`src/rtl/board_io_pkg.sv`:
```
// Shared register map and seven-segment encoding for the board I/O controller.
// Pure definitions: no state, no latency, no flow control.
// Segment patterns are active low, ordered {g,f,e,d,c,b,a}.
package board_io_pkg;

    localparam logic [1:0] ADDR_DISP  = 2'd0;
    localparam logic [1:0] ADDR_LEDDP = 2'd1;
    localparam logic [1:0] ADDR_SW    = 2'd2;
    localparam logic [1:0] ADDR_BTNEV = 2'd3;

    localparam logic [6:0] SEG_BLANK = 7'h7F;

    function automatic logic [6:0] seg_decode(input logic [3:0] nibble);
        logic [6:0] s;
        case (nibble)
            4'h0:    s = 7'h40;
            4'h1:    s = 7'h79;
            4'h2:    s = 7'h24;
            4'h3:    s = 7'h30;
            4'h4:    s = 7'h19;
            4'h5:    s = 7'h12;
            4'h6:    s = 7'h02;
            4'h7:    s = 7'h78;
            4'h8:    s = 7'h00;
            4'h9:    s = 7'h10;
            4'hA:    s = 7'h08;
            4'hB:    s = 7'h03;
            4'hC:    s = 7'h46;
            4'hD:    s = 7'h21;
            4'hE:    s = 7'h06;
            default: s = 7'h0E;
        endcase
        return s;
    endfunction

endpackage

```
`src/rtl/board_io_debounce.sv`:
```
// Button conditioner: 2-flop synchroniser, stability counter, one-cycle press pulse.
// Latency: 2 sync cycles + DEBOUNCE stable samples; rise is registered alongside stable.
// No backpressure: rise is a single-cycle pulse the consumer must capture.
module board_io_debounce #(
    parameter int DEBOUNCE = 16
) (
    input  logic clk,
    input  logic rst_n,
    input  logic btn,
    output logic rise
);

    localparam int CW = (DEBOUNCE > 1) ? $clog2(DEBOUNCE) : 1;

    logic [1:0]    sync;
    logic          stable;
    logic [CW-1:0] cnt;
    logic          sample;

    assign sample = sync[1];

    always_ff @(posedge clk or negedge rst_n) begin
        if (!rst_n) begin
            sync   <= '0;
            stable <= 1'b0;
            cnt    <= '0;
            rise   <= 1'b0;
        end else begin
            sync <= {sync[0], btn};
            rise <= 1'b0;
            if (sample != stable) begin
                // The DEBOUNCE-th consecutive differing sample commits the change.
                if (cnt == CW'(DEBOUNCE - 1)) begin
                    stable <= sample;
                    cnt    <= '0;
                    rise   <= sample;
                end else begin
                    cnt <= cnt + 1'b1;
                end
            end else begin
                cnt <= '0;
            end
        end
    end

endmodule

```
`src/rtl/board_io_ctrl.sv`:
```
// Register-mapped board I/O: scanned 7-seg display, LED/dp register, switch sync, button events.
// Latency: register writes visible on led/seg/dp after one edge; sw reads 2 cycles; rd_data combinational.
// No backpressure; optional leading-zero blanking when BOARD_IO_LZB_EN is defined.
module board_io_ctrl #(
    parameter int DATA_W   = 16,
    parameter int N_DIGITS = 4,
    parameter int N_SW     = 8,
    parameter int N_BTN    = 4,
    parameter int N_LED    = 8,
    parameter int SCAN_DIV = 1024,
    parameter int DEBOUNCE = 16
) (
    input  logic                clk,
    input  logic                rst_n,
    input  logic [1:0]          addr,
    input  logic                wr_en,
    input  logic [DATA_W-1:0]   wr_data,
    input  logic                rd_en,
    output logic [DATA_W-1:0]   rd_data,
    input  logic [N_SW-1:0]     sw,
    input  logic [N_BTN-1:0]    btn,
    output logic [N_LED-1:0]    led,
    output logic [N_DIGITS-1:0] an,
    output logic                dp,
    output logic [6:0]          seg
);
    import board_io_pkg::*;

    localparam int CW     = (SCAN_DIV > 1) ? $clog2(SCAN_DIV) : 1;
    localparam int DW     = (N_DIGITS > 1) ? $clog2(N_DIGITS) : 1;
    localparam int DISP_W = 4 * N_DIGITS;
    localparam int LW     = N_LED + N_DIGITS;

    logic [DISP_W-1:0]   disp, disp_nxt;
    logic [LW-1:0]       leddp, leddp_nxt;
    logic [CW-1:0]       cnt, cnt_nxt;
    logic [DW-1:0]       dig, dig_nxt;
    logic [N_SW-1:0]     sw_s1, sw_s2;
    logic [N_BTN-1:0]    btnev, btnev_nxt, btn_rise, clr;
    logic [N_DIGITS-1:0] an_nxt;
    logic [6:0]          seg_nxt;
    logic                dp_nxt;

    genvar i;
    generate
        for (i = 0; i < N_BTN; i++) begin : g_btn
            board_io_debounce #(.DEBOUNCE(DEBOUNCE)) u_db (
                .clk   (clk),
                .rst_n (rst_n),
                .btn   (btn[i]),
                .rise  (btn_rise[i])
            );
        end
    endgenerate

    // Display outputs are computed from next-state registers so a write shows up one edge later.
    always_comb begin
        disp_nxt = disp;
        if (wr_en && addr == ADDR_DISP) disp_nxt = wr_data[DISP_W-1:0];
        leddp_nxt = leddp;
        if (wr_en && addr == ADDR_LEDDP) leddp_nxt = wr_data[LW-1:0];

        cnt_nxt = cnt + 1'b1;
        dig_nxt = dig;
        if (cnt == CW'(SCAN_DIV - 1)) begin
            cnt_nxt = '0;
            dig_nxt = (dig == DW'(N_DIGITS - 1)) ? '0 : dig + 1'b1;
        end

        an_nxt          = '1;
        an_nxt[dig_nxt] = 1'b0;
        seg_nxt         = seg_decode(disp_nxt[4*int'(dig_nxt) +: 4]);
`ifdef BOARD_IO_LZB_EN
        if (dig_nxt != '0 && (disp_nxt >> (4 * int'(dig_nxt))) == '0) seg_nxt = SEG_BLANK;
`endif
        dp_nxt = ~leddp_nxt[N_LED + int'(dig_nxt)];

        // A press landing on the clearing cycle survives.
        clr = '0;
        if (rd_en && addr == ADDR_BTNEV) clr = '1;
        if (wr_en && addr == ADDR_BTNEV) clr = clr | wr_data[N_BTN-1:0];
        btnev_nxt = (btnev & ~clr) | btn_rise;
    end

    always_ff @(posedge clk or negedge rst_n) begin
        if (!rst_n) begin
            disp  <= '0;
            leddp <= '0;
            cnt   <= '0;
            dig   <= '0;
            sw_s1 <= '0;
            sw_s2 <= '0;
            btnev <= '0;
            led   <= '0;
            an    <= '1;
            dp    <= 1'b1;
            seg   <= SEG_BLANK;
        end else begin
            disp  <= disp_nxt;
            leddp <= leddp_nxt;
            cnt   <= cnt_nxt;
            dig   <= dig_nxt;
            sw_s1 <= sw;
            sw_s2 <= sw_s1;
            btnev <= btnev_nxt;
            led   <= leddp_nxt[N_LED-1:0];
            an    <= an_nxt;
            dp    <= dp_nxt;
            seg   <= seg_nxt;
        end
    end

    always_comb begin
        rd_data = '0;
        case (addr)
            ADDR_DISP:  rd_data[DISP_W-1:0] = disp;
            ADDR_LEDDP: rd_data[LW-1:0]     = leddp;
            ADDR_SW:    rd_data[N_SW-1:0]   = sw_s2;
            default:    rd_data[N_BTN-1:0]  = btnev;
        endcase
    end

endmodule

```
`config.mk`:
```
export PLATFORM = ihp-sg13g2
export DESIGN_NAME = board_io_ctrl
export DESIGN_NICKNAME = d
export VERILOG_FILES = /design/src/rtl/board_io_pkg.sv /design/src/rtl/board_io_debounce.sv /design/src/rtl/board_io_ctrl.sv
export SDC_FILE = /design/constraint.sdc
export NUM_CORES = 1
export LEC_CHECK = 0
export BUFFER_PORTS_ARGS = -buffer_cell sg13g2_buf_4
export CAP_MARGIN = 20
export CORE_MARGIN = 30
export CORE_UTILIZATION = 35
export DETAILED_ROUTE_END_ITERATION = 10
export GPL_ROUTABILITY_DRIVEN = 1
export PLACE_DENSITY = 0.6
export SLEW_MARGIN = 20
export SYNTH_ARGS = -nofsm -noshare
export SYNTH_HDL_FRONTEND = slang
export SYNTH_SLANG_ARGS = --single-unit
```
`constraint.sdc`:
```
create_clock -name clk -period 2.29 [get_ports clk]
set_input_delay 0.458 -clock clk [delete_from_list [all_inputs] [get_ports clk]]
set_output_delay 0.458 -clock clk [all_outputs]
set_load 0.02 [all_outputs]
```
==> impl_metrics.ini, run 1 <==
[route]
vias = 2943
detail-route-antenna-nets = 0
first_pass_iters = 4
drtIter0Drc = 151
totalWireLength_mm = 14.93
viasPerCell = 6.157
drcViolationCount = 0
wl_per_cell_um = 31.23

[synthesis]
synthFlopType = dfrbpq_1
synth_top_area_cell = dfrbpq_1
synth_top_area_share_pct = 63.16
yosysWarnings = 1
syn_area_sq_um = 8067
syn_avg_cell_area_sq_um = 21.69
synthCells = 372
yosys_register_bits = 104
yosysSeqAreaShare_pct = 63.16
ys_top_cells_by_area = dfrbpq_1 (63%), mux2_1 (6.3%), mux4_1 (3.8%), nand2_1 (2.7%), nor2_1 (2.7%)
yosys.cell_types.count = 28
syn-num-nets = 406

[setup_path]
cp_slowest_cell = nor3_2
cp_top_family = simple AND/OR/NAND/NOR gates
crit_buf_inv = 1
cp.required_ps = 2450
r2r-start = cnt[0]
slowest_delay_ps = 280
endpoint_kind = flop
worstPathMaxFanout = 6
crit_start = cnt[0]
reg2reg_slack_ps = 440
endpoint = seg[0]
r2r_end = seg[0]
crit_chain = nand4_1 -> nor3_2 -> buf_1 -> mux2_2 -> a22oi_1 -> nand2_1 -> nor2_1 -> a221oi_1
crit_arrival_ps = 2010
r2r_cells = 8
path_class = reg2reg
startpoint_type = flop
cp.depth = 8

[clock_tree]
clk-insertion-delay-late_ps = 300
numCtsBuffers = 17
holdBufCountCts = 0
h-tree-depth = 4
ctsLongestPathBuffers = 2
cts-resized-gates = 0
postCtsSetupRepairBufs = 0
root_buffer = buf_8
cts_tree = done
path_clk_slew_ps = 30
clkSinkCount = 104

[floorplanning]
io_pins = 70
initial_core_util_pct = 35.29
dieArea_sq_um = 44870
tapCellCount = 0
fp.coreArea_sq_um = 22860
rows = 40
die_y_um = 211.8
die_w_um = 211.8

[sta]
fin_skew_ps = 4.320
worst_slack_ps = 441.8
fin_crit_sh_pct = 80.71
fin_crit_ps = 1848
tns_ps = 0
finalSetupViolCount = 0
slew_headroom_pct = 87.15
report.final.slew_viol_count = 0
drv_fanout = 1
rsz0062_at_grt = no
fmaxAchievable_ghz = 0.5411
hold_viol_final = 0
tightest_slew_ps = 322.2

[place]
hpwl_mm = 12.01
io_buffers = 69
gp_congestion = 0.5299
place_ws_ps = 227.2

[layout]
diodes = 0
areaGrowthSynthToFinish_pct = 23.80
fin_nets = 506
final_layout_size_suffix_gt1_share_pct = 20.71
final_common_cell = dfrbpq_1
most-common-layout-cells = dfrbpq_1 (104), buf_4 (70), nor2_1 (30), nand2_1 (30)

[power_and_ir_drop]
power.switching_mw = 0.8408
power_density_nw_per_um2 = 479.3
ir_drop_mv = 14.68
swShare_pct = 17.57
power_leakage_nw = 877.8
internal-power_mw = 3.945
p_clk_share_pct = 32.9
seqPwrFrac_pct = 56.3
comb_power_share_pct = 10.8

[min_path]
worstHoldPathType = reg2reg

[flow_run]
drv_cap = 0

[run_status]
status = finished with violations
violations = fanout limit

[global_route]
grt_max_degree = 17
grt_overflow = 0
metal3_usage_pct = 7.196
grt_util_metal2_pct = 11.81
use_metal4_pct = 0.01950
grt_pass1_vias = 3197
grt_usage_pct = 4.631
gr-max-usage-layer = Metal2
grt_pass1_wl_mm = 22.82
antenna_found_initial = 0
-- through the flow --
step / hold WS (ps) / area, sq um / util [%] / power [mW] / std cells
finish: 191.7 / 9986 / 43.68 / 4.786 / 478
global route: 194.0 / 9986 / 43.68 / 4.949 / 478
CTS: 184.3 / 9986 / 43.68 / 4.834 / 478
detailed placement: 184.2 / 9194 / 40.21 / 3.244 / 453
global placement: 184.6 / 9194 / 40.21 / 3.237 / 453
floorplan: 183.6 / 8067 / - / 2.979 / 372
-- cells in the mapped netlist, types with 4 or more instances --
cell and number:
a21oi_1 15, a221oi_1 5, a22oi_1 6, and2_1 10
buf_1 16, buf_2 4, dfrbpq_1 104, inv_1 20
mux2_1 28, mux4_1 8, nand2_1 30, nand2b_1 10
nand3_1 9, nand4_1 8, nor2_1 30, nor2b_1 8
nor3_1 7, o21ai_1 15, xnor2_1 15, xor2_1 13
-- routing by layer --
layer / wire, um / part of all wire (%)
Metal2: 8242 / 55
Metal3: 6478 / 43
Metal4: 192 / 1.3
Metal5: 15 / 0.10
-- worst min-delay path by stage --
stage	startpoint	endpoint	slack, ps	cells after the start
after global routing	sw_s1[2]	sw_s2[2]	190	0
final	sw_s1[0]	sw_s2[0]	190	0
after detailed placement	sw_s1[3]	sw_s2[3]	180	0
after CTS	sw_s1[0]	sw_s2[0]	180	0
after global placement	sw_s1[0]	sw_s2[0]	180	0
after floorplan	g_btn[0].u_db.sync[0]	g_btn[0].u_db.sync[1]	180	0
-- area by class of cell --
class	instances	area (sq um)
clock buffer	17	749.3
clock inverter	8	43.55
fill	1328	12880
inverter	20	108.9
multi-input combinational	228	2711
sequential	104	5095
timing repair buffer	101	1279
-- flip-flops by register name, indices dropped and copies added (netlist names), 7 cells and up --
name             flops
sw_s1                8
cnt                 10
seg                  7
g_btn.u_db.cnt      16
leddp               12
sw_s2                8
disp                16
g_btn.u_db.sync      8
-- power by group through the flow --
stage	logic [mW]	clock network, mW	registers (mW)
CTS	0.529	1.61	2.70
global route	0.566	1.67	2.71
finish	0.515	1.58	2.70
global placement	0.520	0	2.72
detailed placement	0.527	0	2.72
floorplan	0.289	0	2.69
-- cell families after synthesis --
group / share of synthesized area, %
simple gates: 12.91
flops: 63.16
compound gates: 5.081
buf+inv: 3.239
mux: 10.57
xor+xnor: 5.038
Note: power is estimated with default switching activity, not from simulation.
==> inputs of run 2 (changes only) <==
--- a/config.mk
+++ b/config.mk
@@ -11,7 +11,7 @@
 export CORE_UTILIZATION = 35
 export DETAILED_ROUTE_END_ITERATION = 10
 export GPL_ROUTABILITY_DRIVEN = 1
-export PLACE_DENSITY = 0.6
+export PLACE_DENSITY = 0.62
 export SLEW_MARGIN = 20
 export SYNTH_ARGS = -nofsm -noshare
 export SYNTH_HDL_FRONTEND = slang
==> constraint.sdc (replaced) <==
create_clock -name clk -period 1.6 [get_ports clk]
set_input_delay 0.32 -clock clk [delete_from_list [all_inputs] [get_ports clk]]
set_output_delay 0.32 -clock clk [all_outputs]
set_load 0.02 [all_outputs]
==> run 2 against run 1 <==
  * The flow still finishes with violations (fanout limit)
  * Sequential share of layout area is 1.2 points lower
  * Clock skew about the same
  * Worst hold slack lost 75 ps
  * Die area stayed put
  * Final cell count is 6.5% higher
  * Flip-flop and latch count is the same
  * Highest routed layer is now Metal4
==> impl_metrics.ini, run 2 (synthesized netlist as in run 1, its figures left out) <==
[setup_path]
r2r_end = seg[3]
crit_arrival_ps = 1720
slowest_delay_ps = 230
cp.depth = 8
crit_start = cnt[0]
startpoint_type = flop
cp.required_ps = 1760
cp_top_family = simple AND/OR/NAND/NOR gates
crit_buf_inv = 1
r2r_cells = 8
r2r-start = cnt[0]
reg2reg_slack_ps = 40
endpoint = seg[3]
cp_slowest_cell = nor3_2
path_class = reg2reg
worstPathMaxFanout = 4
endpoint_kind = flop
crit_chain = nand4_1 -> nor3_2 -> xor2_1 -> a22oi_1 -> buf_1 -> a22oi_1 -> nand3b_1 -> nand4_1

[sta]
hold_viol_final = 0
tns_ps = 0
fmaxAchievable_ghz = 0.6411
finalSetupViolCount = 0
report.final.slew_viol_count = 0
fin_skew_ps = 3.838
slew_headroom_pct = 87.52
rsz0062_at_grt = yes
fin_crit_ps = 1560
fin_crit_sh_pct = 97.48
drv_fanout = 1
tightest_slew_ps = 312.9

[floorplanning]
die_y_um = 211.8
die_w_um = 211.8
tapCellCount = 0
initial_core_util_pct = 35.29
fp.coreArea_sq_um = 22860
dieArea_sq_um = 44870
rows = 40
io_pins = 70

[route]
drcViolationCount = 0
wl_per_cell_um = 29.54
drtIter0Drc = 134
viasPerCell = 5.874
vias = 2990
totalWireLength_mm = 15.04
first_pass_iters = 4
detail-route-antenna-nets = 0

[clock_tree]
holdBufCountCts = 0
clk-insertion-delay-late_ps = 290
clkSinkCount = 104
root_buffer = buf_8
h-tree-depth = 4
cts_tree = done
path_clk_slew_ps = 30
numCtsBuffers = 17
ctsLongestPathBuffers = 2

[run_status]
violations = fanout limit
status = finished with violations

[power_and_ir_drop]
internal-power_mw = 5.674
power.switching_mw = 1.206
power_leakage_nw = 869.2
p_clk_share_pct = 32.7
power_density_nw_per_um2 = 672.4
seqPwrFrac_pct = 56.0
swShare_pct = 17.53
comb_power_share_pct = 11.2
ir_drop_mv = 9.731

[layout]
most-common-layout-cells = dfrbpq_1 (104), buf_4 (70), buf_1 (55), nand2_1 (29)
diodes = 0
fillCellCount = 1306
reg_top3 = disp x16, g_btn.u_db.cnt x16, leddp x12
areaGrowthSynthToFinish_pct = 26.86
final_common_cell = dfrbpq_1
fin_nets = 537
fin_util_pct = 44.76
final_layout_size_suffix_gt1_share_pct = 21.02

[place]
io_buffers = 69
hpwl_mm = 11.98
gp_congestion = 0.5290

[global_route]
grt_overflow = 0
grt_pass1_vias = 3201
grt_max_degree = 17
grt_pass1_wl_mm = 22.79
antenna_found_initial = 0
grt_usage_pct = 4.491

[flow_run]
drv_cap = 0

[min_path]
worstHoldPathType = in2reg
run 2: cell count changes in the layout (fill, tap and decap cells not counted), sizes merged:
cell / before / now
buf: 118 / 149
run 2: cell type report:
class | count | area [sq um] | share of cell area (%)
Inverter | 20 | 108.9 | 1.064
Clock buffer | 17 | 749.3 | 7.323
Clock inverter | 8 | 43.55 | 0.4255
Multi-Input combinational cell | 228 | 2729 | 26.67
Timing Repair Buffer | 132 | 1508 | 14.73
Sequential cell | 104 | 5095 | 49.79
run 2: through the flow:
step | total power, mW | std cells | hold WS, ps | setup WS, ps | instance area [sq um]
after floorplan | 4.266 | 372 | 183.6 | 35.95 | 8087
after global routing | 7.108 | 509 | 90.50 | -117.6 | 10230
final | 6.881 | 509 | 116.4 | 40.28 | 10230
after global placement | 4.648 | 480 | 184.2 | -156.3 | 9382
after CTS | 6.933 | 506 | 92.72 | 2.794 | 10190
after detailed placement | 4.657 | 480 | 184.2 | -189.8 | 9382
run 2: layer usage:
metal	up-vias	global-route usage [%]	routed length (um)
Metal1	1619	-	-
Metal2	1345	11.09	8434
Metal3	26	7.273	6522
Metal4	0	0	79
Metal5	-	0	0
run 2: repair_timing:
item,4_1_cts,5_1_grt
setup buffers,1,3
endpoints found under the setup margin,2,8
resized for setup,1,7
gates cloned,0,0
pin swaps,2,16
run 2: worst min path at each step:
stage / startpoint / cells after the start / to
2_1_floorplan: g_btn[0].u_db.sync[0] / 0 / g_btn[0].u_db.sync[1]
3_3_place_gp: g_btn[0].u_db.sync[0] / 0 / g_btn[0].u_db.sync[1]
3_5_place_dp: sw_s1[5] / 0 / sw_s2[5]
4_1_cts: sw[1] / 1 / sw_s1[1]
5_1_grt: btn[1] / 1 / g_btn[1].u_db.sync[0]
6_report: btn[3] / 1 / g_btn[3].u_db.sync[0]
run 2: power groups by stage:
stage | clock [mW] | sequential, mW | combinational, mW
3_3_place_gp | 0 | 3.88 | 0.763
2_1_floorplan | 0 | 3.85 | 0.415
3_5_place_dp | 0 | 3.89 | 0.771
4_1_cts | 2.30 | 3.86 | 0.776
5_1_grt | 2.39 | 3.88 | 0.844
6_report | 2.25 | 3.86 | 0.774
==> inputs of run 3 (changes only) <==
--- a/config.mk
+++ b/config.mk
@@ -7,8 +7,8 @@
 export LEC_CHECK = 0
 export BUFFER_PORTS_ARGS = -buffer_cell sg13g2_buf_4
 export CAP_MARGIN = 20
-export CORE_MARGIN = 30
 export CORE_UTILIZATION = 35
+export CTS_BUF_LIST = sg13g2_buf_8
 export DETAILED_ROUTE_END_ITERATION = 10
 export GPL_ROUTABILITY_DRIVEN = 1
 export PLACE_DENSITY = 0.62
==> run 3 against run 2 <==
  * Worst hold slack better by 61 ps
  * Clock skew grew 1.1 ps
  * Via count increased by 5.0%
  * First-iteration DRC count fell by 12%
  * Total power fell by 12%
  * Highest routed layer unchanged
  * Sequential power about the same
  * The run ends with fanout limit, setup timing unresolved
  * Routed wire length down 4.5%
==> impl_metrics.ini, run 3 (synthesized netlist as in run 1, its figures left out) <==
[run_status]
status = finished with violations
violations = fanout limit, setup timing

[floorplanning]
tapCellCount = 0
dieArea_sq_um = 34900
rows = 39
fp.coreArea_sq_um = 22290
initial_core_util_pct = 36.19
io_pins = 70
die_y_um = 186.8
die_w_um = 186.8

[route]
viasPerCell = 5.804
drtIter0Drc = 118
metal2Wirelength_mm = 8.135
metal3_wirelength_mm = 5.805
first_pass_iters = 4
detail-route-antenna-nets = 0
metal4WireLength_um = 423
top_layer_used = Metal4
drcViolationCount = 0
totalWireLength_mm = 14.37
wl_per_cell_um = 26.55
vias = 3140

[setup_path]
critical_path.most_common_cell = buf_1
r2r_end = cnt[7]
crit_chain = buf_1 -> buf_1 -> buf_1 -> buf_1 -> buf_1 -> buf_1 -> buf_1 -> buf_1 -> buf_1 -> buf_1 -> buf_1 -> buf_1 -> buf_1 -> buf_1 -> buf_1 -> buf_1 -> buf_2 -> nand2_2 -> xnor2_1
r2r_cells = 19
startpoint_type = flop
r2r-start = cnt[6]
crit_arrival_ps = 1770
crit_buf_inv = 17
worstPathMaxFanout = 2
path_class = reg2reg
endpoint_kind = flop
reg2reg_slack_ps = -70
cp_top_family = buffers and inverters
slowest_delay_ps = 190
cp_slowest_cell = dfrbpq_1
cp.required_ps = 1710

[sta]
hold_viol_final = 0
worst_slack_ps = -68.40
fin_crit_ps = 1668
fin_crit_sh_pct = 104.3
slew_headroom_pct = 88.72
tightest_slew_ps = 282.8
report.final.slew_viol_count = 0
drv_fanout = 1
fmaxAchievable_ghz = 0.5994
fin_skew_ps = 4.969
finalSetupViolCount = 7
rsz0062_at_grt = yes

[global_route]
grt_pass1_vias = 3234
grt_pass1_wl_mm = 21.61
grt_overflow = 0
antenna_found_initial = 0
grt_max_degree = 17
grt_usage_pct = 5.512

[layout]
finalInstanceArea_sq_um = 10200
final_common_cell = dfrbpq_1
most-common-layout-cells = dfrbpq_1 (104), buf_1 (86), buf_4 (71), mux2_1 (28), inv_1 (28)
reg_top3 = disp x16, g_btn.u_db.cnt x16, leddp x12
areaGrowthSynthToFinish_pct = 26.45
diodes = 0
fin_util_pct = 45.76
fin_nets = 569
final_layout_size_suffix_gt1_share_pct = 21.63
finalNonFillerCells = 541

[power_and_ir_drop]
power.switching_mw = 1.078
internal-power_mw = 4.956
seqPwrFrac_pct = 64.0
power_leakage_nw = 823.5
comb_power_share_pct = 12.8
p_total_mw = 6.034
power_density_nw_per_um2 = 591.6
swShare_pct = 17.86
ir_drop_mv = 4.746
p_clk_share_pct = 23.2

[clock_tree]
path_clk_slew_ps = 30
h-tree-depth = 4
numCtsBuffers = 17
clk-insertion-delay-late_ps = 230
root_buffer = buf_8
clkSinkCount = 104
ctsLongestPathBuffers = 2
cts_tree = done

[min_path]
whs_path_depth = 1
hold_end = sw_s1[7]
worstHoldPathType = in2reg
hp-start = sw[7]

[place]
hpwl_mm = 10.89
dp_cells = 481
gp_congestion = 0.5138
io_buffers = 69
placed_area_sq_um = 9409

[flow_run]
drv_cap = 0
[run 3: cell count changes in the layout (fill, tap and decap cells not counted), sizes merged]
cell / change
buf: +32
[run 3: what timing repair did]
item / 4_1_cts / 5_1_grt
pin swaps: 1 / 15
hold endpoints to repair: 0 / 0
hold buffers: 0 / 0
setup buffers: 1 / 38
gates resized for setup: 0 / 19
setup endpoints to repair: 1 / 8
[run 3: through the flow]
step	setup WS [ps]	setup TNS [ps]	hold WS (ps)
after global routing	-166.7	-1095	145.2
after global placement	-116.1	-584.8	184.9
final	-68.40	-201.2	177.3
after detailed placement	-133.0	-920.4	185.5
after floorplan	35.95	0	183.6
after CTS	4.674	0	161.3
[run 3: layout make-up]
| cell class | instances | area (sq um) |
|---|---|---|
| Fill cell | 1294 | 12090 |
| Timing Repair Buffer | 164 | 1776 |
| Clock buffer | 17 | 401.0 |
| Multi-Input combinational cell | 228 | 2776 |
| Clock inverter | 8 | 43.55 |
| Sequential cell | 104 | 5095 |
| Inverter | 20 | 108.9 |
[run 3: worst max-delay path by stage]
stage / depth (start not counted) / slack, ps / endpoint / start
finish: 19 / -70 / cnt[7] / cnt[6]
global route: 19 / -170 / cnt[7] / cnt[6]
CTS: 9 / 5 / seg[1] / cnt[7]
detailed placement: 9 / -130 / seg[1] / addr[0]
global placement: 11 / -120 / dp / addr[0]
floorplan: 8 / 40 / seg[1] / addr[0]
[run 3: power by group through the flow]
stage	combinational [mW]	sequential [mW]	clock [mW]
3_5_place_dp	0.751	3.89	0
6_report	0.775	3.86	1.40
5_1_grt	0.845	3.88	1.53
2_1_floorplan	0.415	3.85	0
4_1_cts	0.753	3.86	1.43
3_3_place_gp	0.737	3.89	0
[run 3: routing by layer]
layer	global-route usage [%]	up-vias
Metal1	-	1684
Metal3	8.588	61
Metal4	0.02575	0
Metal2	13.99	1395
Metal5	0	-
